`config.mk`:
```
export PLATFORM = asap7
export DESIGN_NAME = stopwatch_ctrl
export DESIGN_NICKNAME = d
export VERILOG_FILES = /design/src/rtl/stopwatch_ctrl.sv
export SDC_FILE = /design/constraint.sdc
export NUM_CORES = 1
export LEC_CHECK = 0
export BUFFER_PORTS_ARGS = -buffer_cell BUFx4_ASAP7_75t_R
export CAP_MARGIN = 20
export CORE_MARGIN = 2
export CORE_UTILIZATION = 50
export CORNER = BC
export CTS_BUF_LIST = BUFx8_ASAP7_75t_R
export DETAILED_ROUTE_END_ITERATION = 6
export PLACE_DENSITY = 0.79
export SETUP_SLACK_MARGIN = 20.0
export SKIP_LAST_GASP = 1
export SYNTH_ARGS = -nofsm -noshare
export SYNTH_HDL_FRONTEND = slang
export SYNTH_SLANG_ARGS = --single-unit
```
`constraint.sdc`:
```
# times in ps, capacitances in fF
create_clock -name clk -period 268 [get_ports clk]
set_clock_uncertainty 5 [all_clocks]
set_input_delay 80.4 -clock clk [delete_from_list [all_inputs] [get_ports clk]]
set_output_delay 80.4 -clock clk [all_outputs]
set_load 1 [all_outputs]
```
`src/rtl/stopwatch_ctrl.sv`:
```
// Purpose : four-digit BCD stopwatch; prescaled count tick, start/pause/clear FSM, lap freeze.
// Latency : button edge acts two edges after the input rises; digits update on the tick edge.
// Backpr. : none; buttons are levels, each rising edge is consumed exactly once.
// Ports   : clk, rst (async active-low); start_stop/clear/lap button levels;
//           dig0..dig3 displayed BCD digits (dig0 least significant); running, frozen,
//           overflow (sticky on 9999->0000 wrap), tick (count-enable pulse, combinational).
module stopwatch_ctrl #(
   parameter int PRESCALE = 500000
) (
   input  logic       clk,
   input  logic       rst,
   input  logic       start_stop,
   input  logic       clear,
   input  logic       lap,
   output logic [3:0] dig0,
   output logic [3:0] dig1,
   output logic [3:0] dig2,
   output logic [3:0] dig3,
   output logic       running,
   output logic       frozen,
   output logic       overflow,
   output logic       tick
);

   localparam int            PW      = $clog2(PRESCALE);
   localparam logic [PW-1:0] PRE_MAX = PW'(PRESCALE - 1);

   typedef enum logic [1:0] {IDLE, RUN, PAUSE} state_t;

   state_t          state;
   logic [PW-1:0]   pre;
   logic [3:0][3:0] cnt;
   logic [3:0][3:0] cnt_nxt;
   logic [3:0][3:0] snap;
   logic            carry;
   logic            wrap;

   // prev registers reset high so a button held through reset release is not an edge
   logic ss_prev, clr_prev, lap_prev;
   // registered edge pulses: high for the cycle after the input was sampled
   logic ss_edge, clr_edge, lap_edge;

   assign tick = (state == RUN) && (pre == PRE_MAX);

   // full ripple: every digit sees its carry in the same edge as the tick
   always_comb begin
      cnt_nxt = cnt;
      carry   = tick;
      for (int i = 0; i < 4; i++) begin
         if (carry) begin
            if (cnt[i] == 4'd9) begin
               cnt_nxt[i] = 4'd0;
            end else begin
               cnt_nxt[i] = cnt[i] + 4'd1;
               carry      = 1'b0;
            end
         end
      end
      wrap = carry;
   end

   assign dig0 = frozen ? snap[0] : cnt[0];
   assign dig1 = frozen ? snap[1] : cnt[1];
   assign dig2 = frozen ? snap[2] : cnt[2];
   assign dig3 = frozen ? snap[3] : cnt[3];

   always_ff @(posedge clk or negedge rst) begin
      if (!rst) begin
         state    <= IDLE;
         running  <= 1'b0;
         frozen   <= 1'b0;
         overflow <= 1'b0;
         pre      <= '0;
         cnt      <= '0;
         snap     <= '0;
         ss_prev  <= 1'b1;
         clr_prev <= 1'b1;
         lap_prev <= 1'b1;
         ss_edge  <= 1'b0;
         clr_edge <= 1'b0;
         lap_edge <= 1'b0;
      end else begin
         ss_prev  <= start_stop;
         clr_prev <= clear;
         lap_prev <= lap;
         ss_edge  <= start_stop & ~ss_prev;
         clr_edge <= clear & ~clr_prev;
         lap_edge <= lap & ~lap_prev;

         case (state)
            IDLE: begin
               // clear consumes the cycle; a simultaneous start is dropped
               if (clr_edge) begin
                  cnt      <= '0;
                  pre      <= '0;
                  overflow <= 1'b0;
                  frozen   <= 1'b0;
               end else if (ss_edge) begin
                  state   <= RUN;
                  running <= 1'b1;
               end
            end
            RUN: begin
               pre <= tick ? '0 : pre + 1'b1;
               cnt <= cnt_nxt;
               if (wrap) overflow <= 1'b1;
               // stop on a tick edge still takes that tick's increment above
               if (ss_edge) begin
                  state   <= PAUSE;
                  running <= 1'b0;
               end
               if (lap_edge) begin
                  frozen <= ~frozen;
                  if (!frozen) snap <= cnt;
               end
            end
            PAUSE: begin
               // pre is left alone so the partial tick survives the pause
               if (clr_edge) begin
                  state    <= IDLE;
                  running  <= 1'b0;
                  cnt      <= '0;
                  pre      <= '0;
                  overflow <= 1'b0;
                  frozen   <= 1'b0;
               end else begin
                  if (ss_edge) begin
                     state   <= RUN;
                     running <= 1'b1;
                  end
                  if (lap_edge) frozen <= 1'b0;
               end
            end
            default: begin
               state   <= IDLE;
               running <= 1'b0;
            end
         endcase
      end
   end

endmodule

```
After elaboration in Yosys (flattened, before gate mapping)

Index checks and enable logic that the tools add are counted.

Bits in registers: 62
Input port bits: 5
Output and inout port bits: 20
Word-level logic and storage cells: 105

Add/sub/neg operators: 5
Equality and inequality tests: 18
Mux-type cells: 42
Bitwise gates (word level): 7
Reduce and logical (&&, ||, !) cells: 14

Operators by type and width:

| cell                                                   | count |
|---|---|
| 2-to-1 mux 4 bit                                       | 12 |
| 2-to-1 mux 19 bit                                      | 2 |
| one-hot mux 19 bit (2 select lines)                    | 1 |
| one-hot mux 16 bit (2 select lines)                    | 1 |
| adder 19 x 1 -> 19 bit (second input constant)         | 1 |
| == test 19 bit (second input constant)                 | 1 |
| AND reduction 3 bit                                    | 6 |
| 2-to-1 mux 1 bit                                       | 17 |
| adder 4 x 1 -> 4 bit (second input constant)           | 4 |
| == test 4 bit (second input constant)                  | 4 |
| 2-to-1 mux 16 bit                                      | 1 |
| inequality test 2 bit (second input constant)          | 6 |
| 2-to-1 mux 2 bit                                       | 4 |
| inequality test 2 x 1 -> 1 bit (second input constant) | 4 |
| one-hot mux 1 bit (3 select lines)                     | 2 |
| one-hot mux 2 bit (3 select lines)                     | 1 |
| inverter 1 bit                                         | 4 |
| AND reduction 2 bit                                    | 2 |
| AND reduction 4 bit                                    | 1 |
| bitwise AND 1 bit                                      | 3 |
| inequality test 3 bit (second input constant)          | 1 |
| nonzero test 3 bit                                     | 1 |
| == test 2 x 1 -> 1 bit (second input constant)         | 1 |
| == test 2 bit (second input constant)                  | 1 |
| other kinds (5)                                        | 5 |

Longest topological paths before layout

Depth after elaboration: 8
Depth in mapped cells: 8
Depth with buffers taken out: 6

Worst setup path before layout

No wires, ideal clock.

Path type: register to output
Start point: register pre[0]
End point: output tick
Arrival: 173.6 ps
Required time: 182.6 ps
Slack: 9.0 ps
Cell stages (with the launch flop): 6
Buffers on the path: 1
Cells stage by stage: DFFASRHQNx1 > OR3x2 > OR4x1 > OR4x1 > BUFx6f > INVx1

Longest elaborated chain between the ends: 2

Ends and longest elaborated chain:

| item                     | line | text |
|---|---|---|
| start: declaration       | 31   | `logic [PW-1:0] pre;` |
| start signal: assignment | 104  | `pre <= tick ? '0 : pre + 1'b1;` |
| == test 19 bit           | 43   | `assign tick = (state == RUN) && (pre == PRE_MAX);` |
| logical AND 1 bit        | 43   |  |
| end: declaration         | 22   | `output logic tick` |

Every way passes these cells.

Worst setup path after layout

Start point: register pre[2]
End point: output tick

Same word-level chain as after synthesis.

==> flow_summary.ini <==
[timing]
post-route-period-util_pct = 105
rsz0062_at_grt = true
finalCriticalPeriod_ps = 280
finalSetupTns_ps = -12.1
setup_violations = 1
worst_pin_slew_ps = 96.9
hold_viol_final = 0
fin_ws_ps = -12.1
max-slew-margin-rel_pct = 69.7
hold_ws_ps = 34.2
slew_violations = 0
fmax_mhz = 3570

[route]
drt-initial-drc-count = 172
drc = 0
num_vias = 3745
wire_per_inst_um = 1.76
drtPass1Iterations = 3
via_per_inst = 6.77
wirelength_um = 971
postRouteAntennaNets = 0

[pwr]
power_switching_mw = 0.504
p_total_mw = 1.46
p_sw_share_pct = 34.5
leakagePower_nw = 34.7
clkPwrFrac_pct = 21.9
p_per_area_nw_per_um2 = 23100
vdd_ir_drop_max_mv = 10.4
sequentialPowerShare_pct = 28.8
p_comb_share_pct = 49.3
p_int_mw = 0.958

[clocking]
clk_pin_slew_worst_paths_ps = 12
cts_root_buffer = BUFx8
clock_latency_ps = 40
h-tree-depth = 3
cts_num_sinks = 62
holdBufCountCts = 0
cts_inserted_buffers = 9
clockBufferDepth = 2
cts_tree = done

[critical_path]
critPathLaunchType = flip-flop
arrival_ps = 195
crit_chain = OR3x2, OR4x1, OR4x1, INVx4, BUFx6f
cp_common_cell = OR4x1
r2r_cells = 7
cp_max_fo = 2
max_stage_delay_ps = 43
crit_path_end_kind = primary output
worst_path_max_delay_cell = DFFASRHQNx1
path_class = reg2out
critPathRequiredTime_ps = 183

[floorplan]
core-area_sq_um = 96.1
start_util_pct = 51.8
rows = 36
dieHeight_um = 14.0
die_width_um = 14.0
io_pins = 25
die_area_sq_um = 195

[finish]
layout_common_cells = 62 x DFFASRHQNx1, 62 x TIEHIx1, 43 x INVx1
finish.utilization_pct = 65.8
final_area_sq_um = 63.2
fin_cells = 553
fin_nets = 481
fill_cells = 462
syn2layout_area_growth_pct = 27.1
drive_gt1_share_pct = 35.3
insertedDiodeCount = 0

[logic_synthesis]
yosysWarnings = 1
synth_top_area_cell = DFFASRHQNx1
synth_cell_types = 32
ys_seq_area_share_pct = 47.2
syn_avg_cell_area_sq_um = 0.138
synth_seq_cells = 62
yosys.area.top_type_share_pct = 47.2
yosys-top-cells-area = DFFASRHQNx1 47%, OA21x2 8.4%, NAND2x1 7.0%
syn-cell-area_sq_um = 49.8
synth_cells = 360

[global_routing]
grt_max_degree = 47
grt_usage_pct = 6.06
grt_pass1_vias = 3305
grt_remaining_overflow = 0
grt_pass1_wl_mm = 1.60

[worst_hold_path]
whs_path_depth = 1
min_path_type = reg2reg

[placed_design]
place_inst = 521
gp_congestion = 0.593
placed_area_sq_um = 57.6
port_buffers = 24
hpwl_um = 660
preCtsSetupSlack_ps = 14.7

[status]
status = finished with violations
violations = setup timing

[flow_run]
drv_cap = 0
## power groups by stage
stage	Clock, mW	Combinational [mW]	Sequential [mW]
6_report	0.321	0.721	0.421
3_5_place_dp	0	0.555	0.409
5_1_grt	0.334	0.750	0.424
2_1_floorplan	0	0.384	0.407
3_3_place_gp	0	0.551	0.407
4_1_cts	0.322	0.679	0.413
## cell families after synthesis
| logic type | count (synthesis) | share of synthesized area [%] |
|---|---|---|
| AND/OR/NAND/NOR | 135 | 25.1 |
| AO/OA/AOI/OAI | 101 | 21.0 |
| flip-flops | 62 | 47.2 |
| buffers and inverters | 60 | 6.30 |
| XOR/XNOR | 1 | 0.352 |
| other | 1 | 0.0879 |
## synth_stat cells
| library cell | instances |
|---|---|
| AOI21x1 | 2 |
| OR5x1 | 4 |
| NAND2x1 | 40 |
| OR4x1 | 10 |
| TIEHIx1 | 1 |
| OA21x2 | 41 |
| BUFx6f | 1 |
| AND2x2 | 14 |
| OA211x2 | 4 |
| OR4x2 | 1 |
| NOR2x1 | 13 |
| AO22x1 | 3 |
| INVx1 | 45 |
| AO32x2 | 1 |
| AND4x2 | 1 |
| OR3x4 | 2 |
| AND3x1 | 11 |
| OR3x2 | 2 |
| AND4x1 | 10 |
| BUFx2 | 14 |
| DFFASRHQNx1 | 62 |
| OR2x2 | 8 |
| AND5x1 | 1 |
| OAI21x1 | 8 |
| AO31x2 | 1 |
| AO32x1 | 9 |
| AO21x1 | 31 |
| AND3x2 | 1 |
| AO21x2 | 1 |
| XNOR2x1 | 1 |
| OR3x1 | 16 |
| OR2x4 | 1 |
## path summary, 6_finish.rpt
kind / to / start / slack, ps
hold / removal: lap_edge / lap_prev / 34
setup reg to reg: cnt[15] / pre[2] / 24
max in group asynchronous: snap[6] / rst / 147
hold reg to reg: lap_edge / lap_prev / 34
min in group asynchronous: snap[4] / rst / 48
setup / recovery: tick / pre[2] / -12
## routing by layer
layer	global-route usage [%]	wire length (um)
M7	0	0
M6	0	0
M5	1.30	14
M4	1.92	110
M3	11.7	469
M2	14.6	377
## area by class of cell
type,instances,area [sq um],area share (%)
well taps,72,2.10,3.32
clock inverters,6,0.437,0.692
repair buffers,59,6.75,10.7
flip-flops and latches,62,23.5,37.2
tie cells,62,2.71,4.29
clock buffers,10,1.75,2.77
multi-input cells,237,24.0,37.9
inverters,45,2.03,3.20
## critical path: cells and delay by family, from the launching register on
kind / cells / cell delay [ps]
buf+inv: 2 / 20
simple gates: 3 / 90
flops: 1 / 43
## state kept, by name (all words and copies together) (netlist names)
name,flops
ss_edge,1
ss_prev,1
clr_prev,1
lap_edge,1
overflow,1
clr_edge,1
lap_prev,1
frozen,1
pre,19
running,1
state,2
cnt,16
snap,16
## repair_timing
action,in CTS,in global routing
hold endpoints to repair,0,0
gates resized for setup,42,13
endpoints found under the setup margin,21,21
setup buffers,8,4
pin swaps,11,9
gates cloned,4,0
No activity file was read; power rests on OpenSTA's default activity.
